### config.mk
export PLATFORM = asap7
export DESIGN_NAME = qpi_seq_ctrl
export DESIGN_NICKNAME = d
export VERILOG_FILES = /design/src/rtl/qpi_seq_ctrl.sv
export SDC_FILE = /design/constraint.sdc
export NUM_CORES = 1
export LEC_CHECK = 0
export BUFFER_PORTS_ARGS = -buffer_cell BUFx4_ASAP7_75t_R
export CAP_MARGIN = 10
export CORE_UTILIZATION = 51
export CORNER = TC
export CTS_CLUSTER_SIZE = 16
export DETAILED_ROUTE_END_ITERATION = 8
export GPL_TIMING_DRIVEN = 0
export PLACE_DENSITY = 0.84
export SLEW_MARGIN = 40
export SYNTH_ARGS = -nofsm -noshare
export SYNTH_HDL_FRONTEND = slang
export SYNTH_SLANG_ARGS = --single-unit
export TNS_END_PERCENT = 20
### constraint.sdc
# times in ps, capacitances in fF
create_clock -name clk -period 240 [get_ports clk]
set_input_delay 0 -clock clk [delete_from_list [all_inputs] [get_ports clk]]
set_output_delay 0 -clock clk [all_outputs]
set_load 3 [all_outputs]
### src/rtl/qpi_seq_ctrl.sv
// qpi_seq_ctrl: sequences cmd/addr/dummy/data phases onto the 2x-clocked iCE40 QPI PHY,
// stalling SCK on late write data and realigning captured read bytes.
module qpi_seq_ctrl #(
    parameter int N_CS         = 2,
    parameter int LEN_WIDTH    = 8,
    parameter int PHY_RD_DELAY = 3,
    parameter int CS_HOLD      = 2,
    parameter int CS_IDLE      = 2
) (
    input  logic                 clk,
    input  logic                 rst_n,
    input  logic                 req_valid,
    output logic                 req_ready,
    input  logic [7:0]           req_cmd,
    input  logic [23:0]          req_addr,
    input  logic                 req_has_addr,
    input  logic [3:0]           req_dummy,
    input  logic                 req_write,
    input  logic [LEN_WIDTH-1:0] req_len,
    input  logic [N_CS-1:0]      req_cs_sel,
    input  logic [7:0]           wdata,
    input  logic                 wvalid,
    output logic                 wready,
    output logic [7:0]           rdata,
    output logic                 rvalid,
    output logic                 rlast,
    output logic                 done,
    output logic [7:0]           phy_io_o,
    output logic [3:0]           phy_io_oe,
    input  logic [7:0]           phy_io_i,
    output logic [1:0]           phy_clk_o,
    output logic [N_CS-1:0]      phy_cs_o
);
    localparam int HOLD_LEN = CS_HOLD > PHY_RD_DELAY ? CS_HOLD : PHY_RD_DELAY;

    typedef enum logic [2:0] {IDLE, CMD, ADDR, DUMMY, DATA, HOLD, GAP} state_t;

    state_t                state, after_hdr;
    logic [7:0]            cmd_q, io_q, cnt, hdr_cnt, out_byte;
    logic [23:0]           addr_q;
    logic                  has_addr_q, wr_q, rd_act, wr_act, last_byte;
    logic [3:0]            dummy_q;
    logic [LEN_WIDTH-1:0]  len_q, len_cnt;
    logic [N_CS-1:0]       cs_q;
    logic [PHY_RD_DELAY-1:0] tag, last_tag;

    function automatic logic [7:0] swz(input logic [7:0] b);
        return {b[7], b[3], b[6], b[2], b[5], b[1], b[4], b[0]};
    endfunction

    function automatic logic [7:0] deswz(input logic [7:0] i);
        return {i[7], i[5], i[3], i[1], i[6], i[4], i[2], i[0]};
    endfunction

    always_comb begin
        rd_act    = state == DATA && !wr_q;
        wr_act    = state == DATA && wr_q && wvalid;
        last_byte = len_cnt == LEN_WIDTH'(1);
        after_hdr = dummy_q != 4'd0 ? DUMMY : len_q != '0 ? DATA : HOLD;
        hdr_cnt   = dummy_q != 4'd0 ? {4'd0, dummy_q - 4'd1} : 8'(HOLD_LEN - 1);
        out_byte  = state == CMD ? cmd_q : state == ADDR ? addr_q[23:16] : wdata;
        // a stalled write cycle keeps the previous byte on the pads
        phy_io_o  = (state == CMD || state == ADDR || wr_act) ? swz(out_byte) :
                    (state == DATA && wr_q) ? io_q : 8'h00;
        phy_io_oe = (state == CMD || state == ADDR || (state == DATA && wr_q)) ? 4'hF : 4'h0;
        phy_clk_o = {1'b0, state == CMD || state == ADDR || state == DUMMY || rd_act || wr_act};
        phy_cs_o  = (state == IDLE || state == GAP) ? '1 : ~cs_q;
        wready    = state == DATA && wr_q;
        done      = state == GAP && cnt == 8'd0;
        rvalid    = tag[PHY_RD_DELAY-1];
        rlast     = last_tag[PHY_RD_DELAY-1];
        rdata     = rvalid ? deswz(phy_io_i) : 8'h00;
    end

    always_ff @(posedge clk) begin
        if (!rst_n) begin
            state     <= IDLE;
            req_ready <= 1'b0;
            cnt       <= '0;
            len_cnt   <= '0;
            io_q      <= '0;
            tag       <= '0;
            last_tag  <= '0;
        end else begin
            io_q     <= phy_io_o;
            tag      <= (tag << 1) | PHY_RD_DELAY'(rd_act);
            last_tag <= (last_tag << 1) | PHY_RD_DELAY'(rd_act && last_byte);
            case (state)
                IDLE: begin
                    req_ready <= !(req_valid && req_ready);
                    if (req_valid && req_ready) begin
                        state      <= CMD;
                        cmd_q      <= req_cmd;
                        addr_q     <= req_addr;
                        has_addr_q <= req_has_addr;
                        dummy_q    <= req_dummy;
                        wr_q       <= req_write;
                        len_q      <= req_len;
                        len_cnt    <= req_len;
                        cs_q       <= req_cs_sel;
                    end
                end
                CMD: begin
                    state <= has_addr_q ? ADDR : after_hdr;
                    cnt   <= has_addr_q ? 8'd2 : hdr_cnt;
                end
                ADDR: begin
                    addr_q <= addr_q << 8;
                    cnt    <= cnt - 8'd1;
                    if (cnt == 8'd0) begin
                        state <= after_hdr;
                        cnt   <= hdr_cnt;
                    end
                end
                DUMMY: begin
                    cnt <= cnt - 8'd1;
                    if (cnt == 8'd0) begin
                        state <= len_q != '0 ? DATA : HOLD;
                        cnt   <= 8'(HOLD_LEN - 1);
                    end
                end
                DATA: begin
                    if (rd_act || wr_act) begin
                        len_cnt <= len_cnt - LEN_WIDTH'(1);
                        if (last_byte) begin
                            state <= HOLD;
                            cnt   <= 8'(HOLD_LEN - 1);
                        end
                    end
                end
                HOLD: begin
                    cnt <= cnt - 8'd1;
                    if (cnt == 8'd0) begin
                        state <= GAP;
                        cnt   <= 8'(CS_IDLE - 1);
                    end
                end
                GAP: begin
                    cnt <= cnt - 8'd1;
                    if (cnt == 8'd0) begin
                        state     <= IDLE;
                        req_ready <= 1'b1;
                    end
                end
                default: state <= IDLE;
            endcase
        end
    end
endmodule

# Yosys cells after proc, flatten, opt, wreduce, memory -nomap -nowiden
# Index checks and enable logic that the tools add are counted.
word_totals:
  regBits: 82
classes:
  add_sub_neg: 3
  eq_ne: 14
  n_mux: 33
  bitwise_logic: 3
  reduce_logical: 30
ops:
  columns: ["cell", "count"]
  rows:
  - ["two-way mux 8 bit", 12]
  - ["one-hot mux 24 bit (2 select lines)", 1]
  - ["one-hot mux 8 bit (6 select lines)", 1]
  - ["two-way mux 3 bit", 9]
  - ["two-way mux 24 bit", 1]
  - ["one-hot mux 3 bit (7 select lines)", 1]
  - ["one-hot mux 8 bit (2 select lines)", 1]
  - ["subtractor 8 x 1 -> 8 bit, second input constant", 2]
  - ["two-way mux 4 bit", 3]
  - ["AND reduction 3 bit", 4]
  - ["!= test 2 x 1 -> 1 bit, second input constant", 5]
  - ["== test 3 bit, second input constant", 3]
  - ["== test 8 x 1 -> 1 bit, second input constant", 1]
  - ["zero test 8 bit", 1]
  - ["logical OR 1 bit", 8]
  - ["nonzero test 8 bit", 1]
  - ["AND reduction 7 bit", 1]
  - ["== test 3 x 2 -> 1 bit, second input constant", 2]
  - ["logical AND 1 bit", 6]
  - ["OR 3 x 1 -> 3 bit", 2]
  - ["nonzero test 2 bit", 3]
  - ["nonzero test 6 bit", 1]
  - ["!= test 2 bit, second input constant", 2]
  - ["nonzero test 4 bit", 1]
  - ["9 further kinds", 11]

# Logic depth before layout (Yosys ltp)
# Gate-level depths: netlist of run 1.
depth:
  word_depth: 6
  mapped_depth: 8
  ltp_nobuf: 5

# Worst setup path before layout of run 1
# No wires, ideal clock.
synth_timing:
  path_type: "reg-to-reg"
  startpoint: "register state[2]"
  endpoint: "register addr_q[14]"
  setup_ps: 21.2
  arrival_ps: 250.8
  setup_slack_ps: -32.0
  stages_incl_launch_ff: 8
  n_path_buf: 2
  period_less_slack_ps: 272.0
  cell_sequence: "DFFHQNx1 > BUFx6f > AND3x1 > OAI21x1 > AND3x1 > BUFx2 > OA211x2 > AOI21x1"
synth_between:
  elab_chain_len: 3
  elab_cells_between_ends: 6
synth_lines:
  columns: ["item", "line_no", "rtl"]
  rows:
  - ["start, declared", "38", "state_t state, after_hdr;"]
  - ["start signal, assigned", "104", "state <= has_addr_q ? ADDR : after_hdr;"]
  - ["start signal, assigned", "111", "state <= after_hdr;"]
  - ["start signal, assigned", "118", "state <= len_q != '0 ? DATA : HOLD;"]
  - ["== test 3 x 2 -> 1 bit / zero test 3 bit (equally long branches)", "88", "case (state)"]
  - ["nonzero test 2 bit (no source line) / != test 2 x 1 -> 1 bit (equally long branches)", null, null]
  - ["AND reduction 3 bit (no source line)", null, null]
  - ["end signal, assigned", "94", "addr_q <= req_addr;"]
  - ["end signal, assigned", "108", "addr_q <= addr_q << 8;"]
  - ["end, declared", "40", "logic [23:0] addr_q;"]
# Several ways; a longest one is shown, not always the timed one.
# A chain may end at the register's enable or synchronous reset.

# Final worst setup path of run 1
layout_timing:
  startpoint: "register state[0]"
  endpoint: "output port phy_io_o[6]"
layout_between:
  elab_chain_len: 5
  elab_cells_between_ends: 11
layout_lines:
  columns: ["item", "line_no", "rtl"]
  rows:
  - ["== test 3 bit", "57, 64", null]
  - ["logical AND 1 bit", "57, 64", null]
  - ["logical AND 1 bit", "57", "wr_act = state == DATA && wr_q && wvalid;"]
  - ["logical OR 1 bit", "63", "phy_io_o = (state == CMD || state == ADDR || wr_act) ? swz(out_byte) :"]
  - ["two-way mux 8 bit (*)", "63", null]
  - ["end, declared", "28", "output logic [7:0] phy_io_o,"]
# Mark *: on every way between the ends. The rest lies on a longest branch, timed or not.

==> metrics.txt, run 1 <==
status=complete, but fails checks; failing checks=negative setup slack; RSZ-0062 raised after global routing=true; Final setup viols=93; DR iter-0 viols=163; largest net degree at the start of global routing=16; synth top area cells=DFFHQNx1 37%, AO21x1 8.4%, OA211x2 6.0%, NOR2x1 5.7%, NAND2x1 5.6%; Fin. Hold Viols=0; Clk Latency, worst-skew pair=66 ps; die width=13.2 µm; GPL Wtd Cong=0.583; area grow syn2layout=42.5%; CTS root buf=BUFx4; Non-Filler Instances=841; setup TNS=-3565 ps; Slew @ Worst Pin=79.3 ps; total power=2700 µW; min cycle time layout=323 ps; # port buffers=94; Slew HR=75.2%; Worst VDD drop=17.1 mV; max-slew violation count=0; Leak=0.0881 µW; Final HPWL DP=1040 µm; Tcrit/Tclk final=135%; Worst EP required=240 ps; synth unique cells=34; Syn Area/Cell=0.126 µm²; Pre-antenna DRT Iters=4; Die Y=13.2 µm; # clock sinks=82; Critical Path Source Type=register; FILL cells=487; asr flop ratio synth=0%; power density over the cells=29500 nW/µm²; GR Overflow Total=0; top cell type's share of synthesized area=37.2%; Vias/cell=6.90; CP Capture Type=primary output; Final ANT Viol Nets=0; TritonCTS clock tree=built; total track usage=11.0%; M3 WL=821 µm; Yosys top cell by area=DFFHQNx1; CTS clk-pin slew, worst paths=28 ps; synth warn=1; ratio of cells with drive above 1 in the final layout=53.1%; Synth Cell Area=64.3 µm²; Commonest cells post-synth=82 x DFFHQNx1, 62 x AO21x1, 42 x NOR2x1, 41 x NAND2x1, 33 x OA211x2; Avg WL per Cell=1.93 µm; first-pass GRT wire length=2540 µm; Max Cap Violations=0; Boundary Pins=97; H-tree Lvls=3; CP Class=reg2out; Initial Util=51.9%; Core Area=124 µm²; row count=41; placed insts=687; Hold Slack=2.65 ps; fmax=3090 MHz; most common cell in the synthesized netlist=DFFHQNx1; worst hold path class=in2reg; main flop type after synthesis=DFFHQNx1; clock buffers created by TritonCTS=9; Net Count, Synth=579; sequential element share of the synthesized area=37.2%; final setup margin=-83.2 ps; drt drc=0; CP Max Fanout=7; CP Data Arrival Time=323 ps; clock skew=5.04 ps; Final #Nets=822; M4 WL=176 µm; M2 Wirelength=546 µm; Mapped Cells=511; #FFs+latches synth=82; Antenna Diode Count=0; Via Count=5803; Die ar.=175 µm²; vias in the first global route=5469; Clock Path Buffers=2; Post-Route WL=1620 µm
layout by cell type (no fill, tap or decap), types with 5 or more instances in the layout:
| master | instances |
|---|---|
| AND2x2 | 25 |
| AND3x1 | 27 |
| AND4x1 | 9 |
| AO21x1 | 61 |
| AO221x1 | 10 |
| AOI21x1 | 22 |
| BUFx2 | 131 |
| BUFx3 | 22 |
| BUFx4 | 89 |
| BUFx6f | 32 |
| DFFHQNx1 | 82 |
| INVx1 | 30 |
| NAND2x1 | 40 |
| NOR2x1 | 42 |
| OA211x2 | 33 |
| OA21x2 | 23 |
| OAI21x1 | 5 |
| OR2x2 | 10 |
| OR3x1 | 10 |
| XNOR2x2 | 5 |
worst max-delay path, cell delays in order (launching register included):
cell and delay [ps]:
DFFHQNx1 57, BUFx6f 25, AND2x4 25, BUFx6f 21, AND3x1 17, AO221x1 29, OA211x2 36, OR2x2 26
BUFx6f 19
what timing repair did:
item | 4_1_cts | 5_1_grt
gates resized for setup | 85 | 11
endpoints found under the setup margin | 91 | 93
pin swaps | 22 | 40
hold endpoints to repair | 68 | 1
gates cloned | 1 | 1
setup buffers | 11 | 4
hold buffers | 120 | 1
worst paths after layout:
check / start / to / slack [ps] / cells after the start
max: state[0] / phy_io_o[6] / -83 / 8
min: req_addr[17] / addr_q[17] / 3 / 5
max reg2reg: state[1] / cnt[7] / -55 / 8
min reg2reg: last_tag[1] / last_tag[2] / 46 / 1
cell type report:
type                    count  area (µm²)  area share [%]
well taps                  82        2.39            2.61
inverters                  33        1.52            1.66
repair buffers            231        20.6            22.5
flip-flops and latches     82        23.9            26.1
clock inverters             5       0.714           0.780
plain buffers              38        4.46            4.87
multi-input cells         358        36.4            39.7
clock buffers              11        1.56            1.70
tie cells                   1      0.0437          0.0478
registers in the layout (all words and copies together) (netlist names):
register and count:
cs_q 2, cnt 8, req_ready 1, addr_q 24, state 3, has_addr_q 1
len_q 8, wr_q 1, last_tag 3, len_cnt 8, cmd_q 8, tag 3
dummy_q 4, io_q 8
power by group:
group | internal [µW] | switching, µW
registers | 728 | 157
clock network | 139 | 159
logic | 830 | 685
total | 1700 | 1000
routing by layer:
| layer | global-route usage, % | share of wire, % | vias up |
|---|---|---|---|
| M6 | 0 | 0 | 0 |
| M2 | 23.1 | 34 | 3022 |
| M7 | 0 | 0 | - |
| M1 | - | - | 2269 |
| M3 | 23.4 | 51 | 442 |
| M4 | 3.13 | 11 | 70 |
| M5 | 4.01 | 4.9 | 0 |
cell families (layout without fill, tap and decap cells):
family | Yosys count | after routing | share of synthesized area (%)
xor+xnor | 5 | 5 | 1.25
compound gates | 166 | 166 | 27.7
flops | 82 | 82 | 37.2
other cells | 1 | 1 | 0.0681
buf+inv | 71 | 318 | 7.15
simple gates | 186 | 187 | 26.7
through the flow:
step	cell area, µm²	utilization, %	setup slack [ps]
6_report	91.6	74.0	-83.2
5_1_grt	91.6	74.0	-92.4
4_1_cts	90.7	73.3	-81.7
3_5_place_dp	76.3	61.6	-49.4
3_3_place_gp	76.3	61.6	-46.5
2_1_floorplan	64.3	-	-31.4
No activity file was read; power rests on OpenSTA's default activity.
==> run 2, diff against run 1 <==
==> constraint.sdc (replaced) <==
# times in ps, capacitances in fF
create_clock -name clk -period 240 [get_ports clk]
set_input_delay 12 -clock clk [delete_from_list [all_inputs] [get_ports clk]]
set_output_delay 12 -clock clk [all_outputs]
set_load 3 [all_outputs]
==> metrics.txt, run 2 (synthesized netlist as in run 1, its figures left out) <==
area grow syn2layout=40.4%; CP Data Arrival Time=319 ps (-4 ps); Top reg by flops=addr_q; GR Overflow Total=0 (unchanged); CP Class=reg2out; Hold Slack=3.95 ps (+1.30 ps); CTS clk-pin slew, worst paths=27 ps (about the same); status=complete, but fails checks; DR iter-0 viols=167 (+2.5%); total power=2720 µW (+0.67%); Final HPWL DP=1050 µm (+0.68%); final setup margin=-90.8 ps (-7.60 ps); commonest cells after routing, fill and taps aside=94 x BUFx2, 94 x BUFx4, 82 x DFFHQNx1; largest net degree at the start of global routing=15 (-1); RSZ-0062 raised after global routing=true; Clk Latency, worst-skew pair=66 ps (about the same); FILL cells=521 (+7.0%); Boundary Pins=97 (unchanged); vias in the first global route=5239 (-4.2%); CTS root buf=BUFx4; CP Capture Type=primary output; clock skew=5.30 ps (+0.254 ps); Slew @ Worst Pin=64.3 ps (-15.0 ps); die width=13.2 µm (unchanged); Final #Nets=794 (-3.4%); row count=41 (unchanged); Final setup viols=90 (-3.2%); # clock sinks=82 (unchanged); Fin. Hold Viols=0 (unchanged); Avg WL per Cell=1.85 µm (-4.0%); Vias/cell=6.88 (-0.25%); CP peak stage delay=56 ps (about the same); total track usage=10.4% (-0.60 points); failing checks=negative setup slack; Worst EP required=228 ps (-12 ps); fmax=3020 MHz (-2.3%); Antenna Diode Count=0 (unchanged); CP Max Fanout=8 (+1); drt drc=0 (unchanged); worst hold path class=in2reg; H-tree Lvls=3 (unchanged); Leak=0.0887 µW (+0.67%); # port buffers=94 (unchanged); Max Cap Violations=0 (unchanged); max-slew violation count=0 (unchanged); Slew HR=79.9% (+4.7 points); Tcrit/Tclk final=138% (+3.2 points); power density over the cells=30100 nW/µm² (+2.2%); CP top delay family=simple AND/OR/NAND/NOR gates; CP Buf/Inv Count=3 (unchanged); Worst VDD drop=17.0 mV (-0.95%); Final ANT Viol Nets=0 (unchanged); clock buffers created by TritonCTS=9 (unchanged); first-pass GRT wire length=2390 µm (-5.9%); GPL Wtd Cong=0.583 (about the same); Post-Route WL=1500 µm (-7.3%); TritonCTS clock tree=built; CP Cell Sequence=BUFx6f > AND2x4 > BUFx6f > AND3x1 > AO221x1 > OA211x2 > OR2x2 > BUFx6f; Core Area=124 µm² (unchanged); min cycle time layout=331 ps (+7.60 ps); Pre-antenna DRT Iters=4 (unchanged); ratio of cells with drive above 1 in the final layout=51.5% (-1.6 points); Die ar.=175 µm² (unchanged); Placement Setup Slack=-50.9 ps (-1.52 ps); Critical Path Source Type=register; Clock Path Buffers=2 (unchanged); number of flip-flops in the largest register=24 (unchanged); crit-path most repeated cell=BUFx6f; Initial Util=51.9% (unchanged); Via Count=5589 (-3.7%); Slowest cell on crit path=DFFHQNx1; Die Y=13.2 µm (unchanged)
-- run 2: report_power, final --
part	internal [µW]	total [µW]	switching, µW
combinational	839	1530	693
clock	165	314	149
sequential	728	870	142
-- run 2: stage by stage --
| step | area [µm²] | setup TNS, ps | utilization [%] | std cells |
|---|---|---|---|---|
| 2_1_floorplan | 64.3 | -1483 | - | 511 |
| 3_3_place_gp | 76.3 | -2969 | 61.6 | 687 |
| 3_5_place_dp | 76.3 | -3209 | 61.6 | 687 |
| 4_1_cts | 88.8 | -3417 | 71.8 | 802 |
| 5_1_grt | 90.3 | -5095 | 72.9 | 812 |
| 6_report | 90.3 | -4409 | 72.9 | 812 |
-- run 2: repair_timing --
item / 4_1_cts / 5_1_grt
setup endpoints to repair: 92 / 94
setup buffers: 20 / 7
hold buffers: 79 / 3
endpoints found under the hold margin: 56 / 3
gates resized for setup: 80 / 21
gates cloned: 1 / 1
pin swaps: 46 / 28
-- run 2: layout make-up --
cell class / instances / area [µm²] / area share (%)
Timing Repair Buffer: 204 / 18.9 / 21.0
Clock inverter: 3 / 0.496 / 0.549
Multi-Input combinational cell: 357 / 36.4 / 40.4
Sequential cell: 82 / 23.9 / 26.5
Tap cell: 82 / 2.39 / 2.65
Buffer: 38 / 4.64 / 5.14
Tie cell: 1 / 0.0437 / 0.0485
Clock buffer: 12 / 1.91 / 2.12
Inverter: 33 / 1.52 / 1.68
-- run 2: worst reg2reg max path: cells and delay by family (launching register included) --
family	cells	stage delay, ps
flip-flops	1	56
AO/OA/AOI/OAI	3	95
AND/OR/NAND/NOR	2	61
buffers and inverters	4	88
-- run 2: worst paths after layout --
kind                 startpoint           to  slack [ps]  cells past startpoint
setup / recovery       state[0]  phy_io_o[6]         -91                      8
hold / removal    req_cs_sel[1]      cs_q[1]           4                      4
setup reg to reg       state[1]       cnt[5]         -73                      9
hold reg to reg     last_tag[0]  last_tag[1]          45                      1
-- run 2: metal layers --
metal,GRT usage (%),wire (µm),vias to the layer above
M7,0,0,-
M6,0,0,0
M5,3.87,64,0
M4,2.70,156,69
M3,21.7,761,383
M2,22.5,521,2927
M1,-,-,2210
==> run 3, diff against run 2 <==
--- a/config.mk
+++ b/config.mk
@@ -5,6 +5,7 @@
 export SDC_FILE = /design/constraint.sdc
 export NUM_CORES = 1
 export LEC_CHECK = 0
+export ABC_AREA = 1
 export BUFFER_PORTS_ARGS = -buffer_cell BUFx4_ASAP7_75t_R
 export CAP_MARGIN = 10
 export CORE_UTILIZATION = 51
==> constraint.sdc (replaced) <==
# times in ps, capacitances in fF
create_clock -name clk -period 240 [get_ports clk]
set_input_delay 48 -clock clk [delete_from_list [all_inputs] [get_ports clk]]
set_output_delay 48 -clock clk [all_outputs]
set_load 3 [all_outputs]
==> metrics.txt, run 3 <==
hold_buf cts=0 (-100%); clock skew=5.57 ps (+0.272 ps); vias in the first global route=5118 (-2.3%); number of flip-flops in the largest register=24 (unchanged); Pre-antenna DRT Iters=4 (unchanged); Die Y=13.6 µm (+3.0%); M4 WL=175 µm (+12%); synth warn=1 (unchanged); fmax=2760 MHz (-8.8%); max-slew violation count=0 (unchanged); FILL cells=609 (+17%); Avg WL per Cell=1.92 µm (+3.5%); Vias/cell=6.65 (-3.4%); Core Area=131 µm² (+5.9%); Initial Util=52.6% (+0.64 points); drt drc=0 (unchanged); Net Count, Synth=620 (+7.1%); CTS root buf=BUFx4; commonest cells after routing, fill and taps aside=82 x DFFHQNx1, 77 x BUFx4, 69 x NOR2x1; Boundary Pins=97 (unchanged); main flop type after synthesis=DFFHQNx1; CP Class=reg2out; row count=42 (+2.4%); RSZ-0062 raised after global routing=true; CP Max Fanout=8 (unchanged); Mapped Cells=552 (+8.0%); Psw=1020 µW (+3.4%); M2 Wirelength=554 µm (+6.3%); Syn Area/Cell=0.125 µm² (-0.75%); Logic pwr share=54.7% (-1.7 points); ratio of cells with drive above 1 in the final layout=41.3% (-10 points); Synth Cell Area=68.9 µm² (+7.2%); Highest Signal Layer=M5; setup TNS=-5276 ps (-867 ps); TritonCTS clock tree=built; Top reg by flops=addr_q; #FFs+latches synth=82 (unchanged); GPL Wtd Cong=0.570 (-2.2%); share of power burned in registers=31.5% (-0.5 points); GR Overflow Total=0 (unchanged); worst hold path class=in2reg; CP Data Arrival Time=315 ps (-4 ps); Placement Setup Slack=-78.5 ps (-27.6 ps); sequential element share of the synthesized area=34.7% (-2.5 points); Final #Nets=775 (-2.4%); Critical Path Source Type=register; Worst EP required=192 ps (-36 ps); synth top area cells=DFFHQNx1 35%, NOR2x1 9.3%, NAND2x1 8.8%, AO21x1 6.3%, AOI21x1 6.1%; total track usage=10.1% (-0.30 points); total power=2620 µW (-3.7%); area grow syn2layout=32.7%; H-tree Lvls=3 (unchanged); Commonest cells post-synth=82 x DFFHQNx1, 73 x NOR2x1, 69 x NAND2x1, 50 x AO21x1, 44 x INVx1; Max Cap Violations=0 (unchanged); Fin. Hold Viols=0 (unchanged); DR iter-0 viols=131 (-22%); CP Capture Type=primary output; top cell type's share of synthesized area=34.7% (-2.5 points); Clock Path Buffers=2 (unchanged); Final setup viols=92 (+2.2%); internal power=1600 µW (-7.7%); Slew @ Worst Pin=68.4 ps (+4.09 ps); M3 WL=749 µm (-1.6%); Leak=0.0927 µW (+4.6%); most common cell after layout, fill and taps aside=DFFHQNx1; Final HPWL DP=1090 µm (+4.1%); Slew HR=78.6% (-1.3 points); Clk pwr share=13.8% (+2.2 points); synth unique cells=33 (-2.9%); Worst VDD drop=10.3 mV (-39%); # port buffers=93 (-1.1%); final setup margin=-123 ps (-31.9 ps); power density over the cells=28600 nW/µm² (-5.0%); Final ANT Viol Nets=0 (unchanged); asr flop ratio synth=0% (unchanged); Yosys top cell by area=DFFHQNx1; switching share of total power=38.9% (+2.7 points); CTS clk-pin slew, worst paths=29 ps (+2 ps); most common cell in the synthesized netlist=DFFHQNx1; status=complete, but fails checks; first-pass GRT wire length=2390 µm (-0.13%); clock buffers created by TritonCTS=9 (unchanged); Antenna Diode Count=0 (unchanged); post-layout util=69.8% (-3.2 points); failing checks=negative setup slack; largest net degree at the start of global routing=15 (unchanged); min cycle time layout=363 ps (+31.9 ps); # clock sinks=82 (unchanged); Clk Latency, worst-skew pair=66 ps (about the same); Tcrit/Tclk final=151% (+13 points); die width=13.6 µm (+3.0%); Die ar.=186 µm² (+6.1%); Post-Route WL=1530 µm (+1.5%); Via Count=5295 (-5.3%)
-- run 3: cell types whose count changed after synthesis, moves of 9 or more --
cell,before,now
AND3x1,29,14
AO21x1,62,50
AO221x1,10,0
AOI211x1,3,16
AOI21x1,22,36
INVx1,32,44
NAND2x1,41,69
NOR2x1,42,73
OA211x2,33,0
OA21x2,23,32
OAI21x1,5,26
-- run 3: final cells by class --
cell class	count	area, µm²	share of cell area, %
Multi-Input combinational cell	386	40.7	44.5
Sequential cell	82	23.9	26.1
Timing Repair Buffer	145	15.3	16.8
Buffer	29	3.46	3.78
Inverter	53	2.71	2.97
Tap cell	84	2.45	2.68
Clock buffer	14	2.42	2.65
Clock inverter	2	0.394	0.430
Tie cell	1	0.0437	0.0478
-- run 3: power by group through the flow --
stage                     clock [µW]  sequential (µW)  combinational, µW
after global routing             374              834               1490
after CTS                        363              824               1330
after global placement             0              842               1180
after floorplan                    0              827               1010
final                            361              824               1430
after detailed placement           0              844               1190
-- run 3: logic make-up (layout without fill, tap and decap cells) --
| family | Yosys count | in the layout | share of synthesized area [%] |
|---|---|---|---|
| simple gates | 216 | 217 | 29.9 |
| compound gates | 161 | 161 | 25.9 |
| buf+inv | 84 | 243 | 7.64 |
| flops | 82 | 82 | 34.7 |
| xor+xnor | 8 | 8 | 1.86 |
| other cells | 1 | 1 | 0.0635 |
-- run 3: per-stage QoR --
stage | hold WS (ps) | cells | instance area, µm²
2_1_floorplan | 48.6 | 552 | 69.2
3_5_place_dp | 49.7 | 729 | 81.2
5_1_grt | 6.52 | 796 | 91.4
3_3_place_gp | 48.9 | 729 | 81.2
6_report | 9.48 | 796 | 91.4
4_1_cts | 9.23 | 782 | 89.5
-- run 3: worst max-delay path, stage by stage (launching register included) --
cell	delay [ps]
DFFHQNx1	58
BUFx12	31
NAND2x2	12
NOR2x2	26
BUFx6f	31
NOR2x1	13
AOI211x1	13
OAI21x1	22
NAND2x1	15
BUFx6f	21
-- run 3: repair_timing --
| item | CTS | global route |
|---|---|---|
| cloned | 2 | 1 |
| endpoints found under the setup margin | 101 | 101 |
| resized for setup | 88 | 24 |
| setup buffers | 36 | 17 |
| pin swaps | 35 | 23 |
-- run 3: worst paths after layout --
path | start | end | slack (ps) | cells past startpoint
setup / recovery | state[2] | phy_io_o[3] | -123 | 9
hold / removal | req_len[7] | len_cnt[7] | 9 | 3
setup reg to reg | state[2] | len_cnt[6] | -74 | 12
hold reg to reg | tag[1] | tag[2] | 45 | 1
-- run 3: per-layer routing --
layer,GRT usage (%),up-vias
M1,-,2103
M2,22.3,2780
M3,20.7,369
M4,3.02,43
M5,3.11,0
M6,0,0
M7,0,-
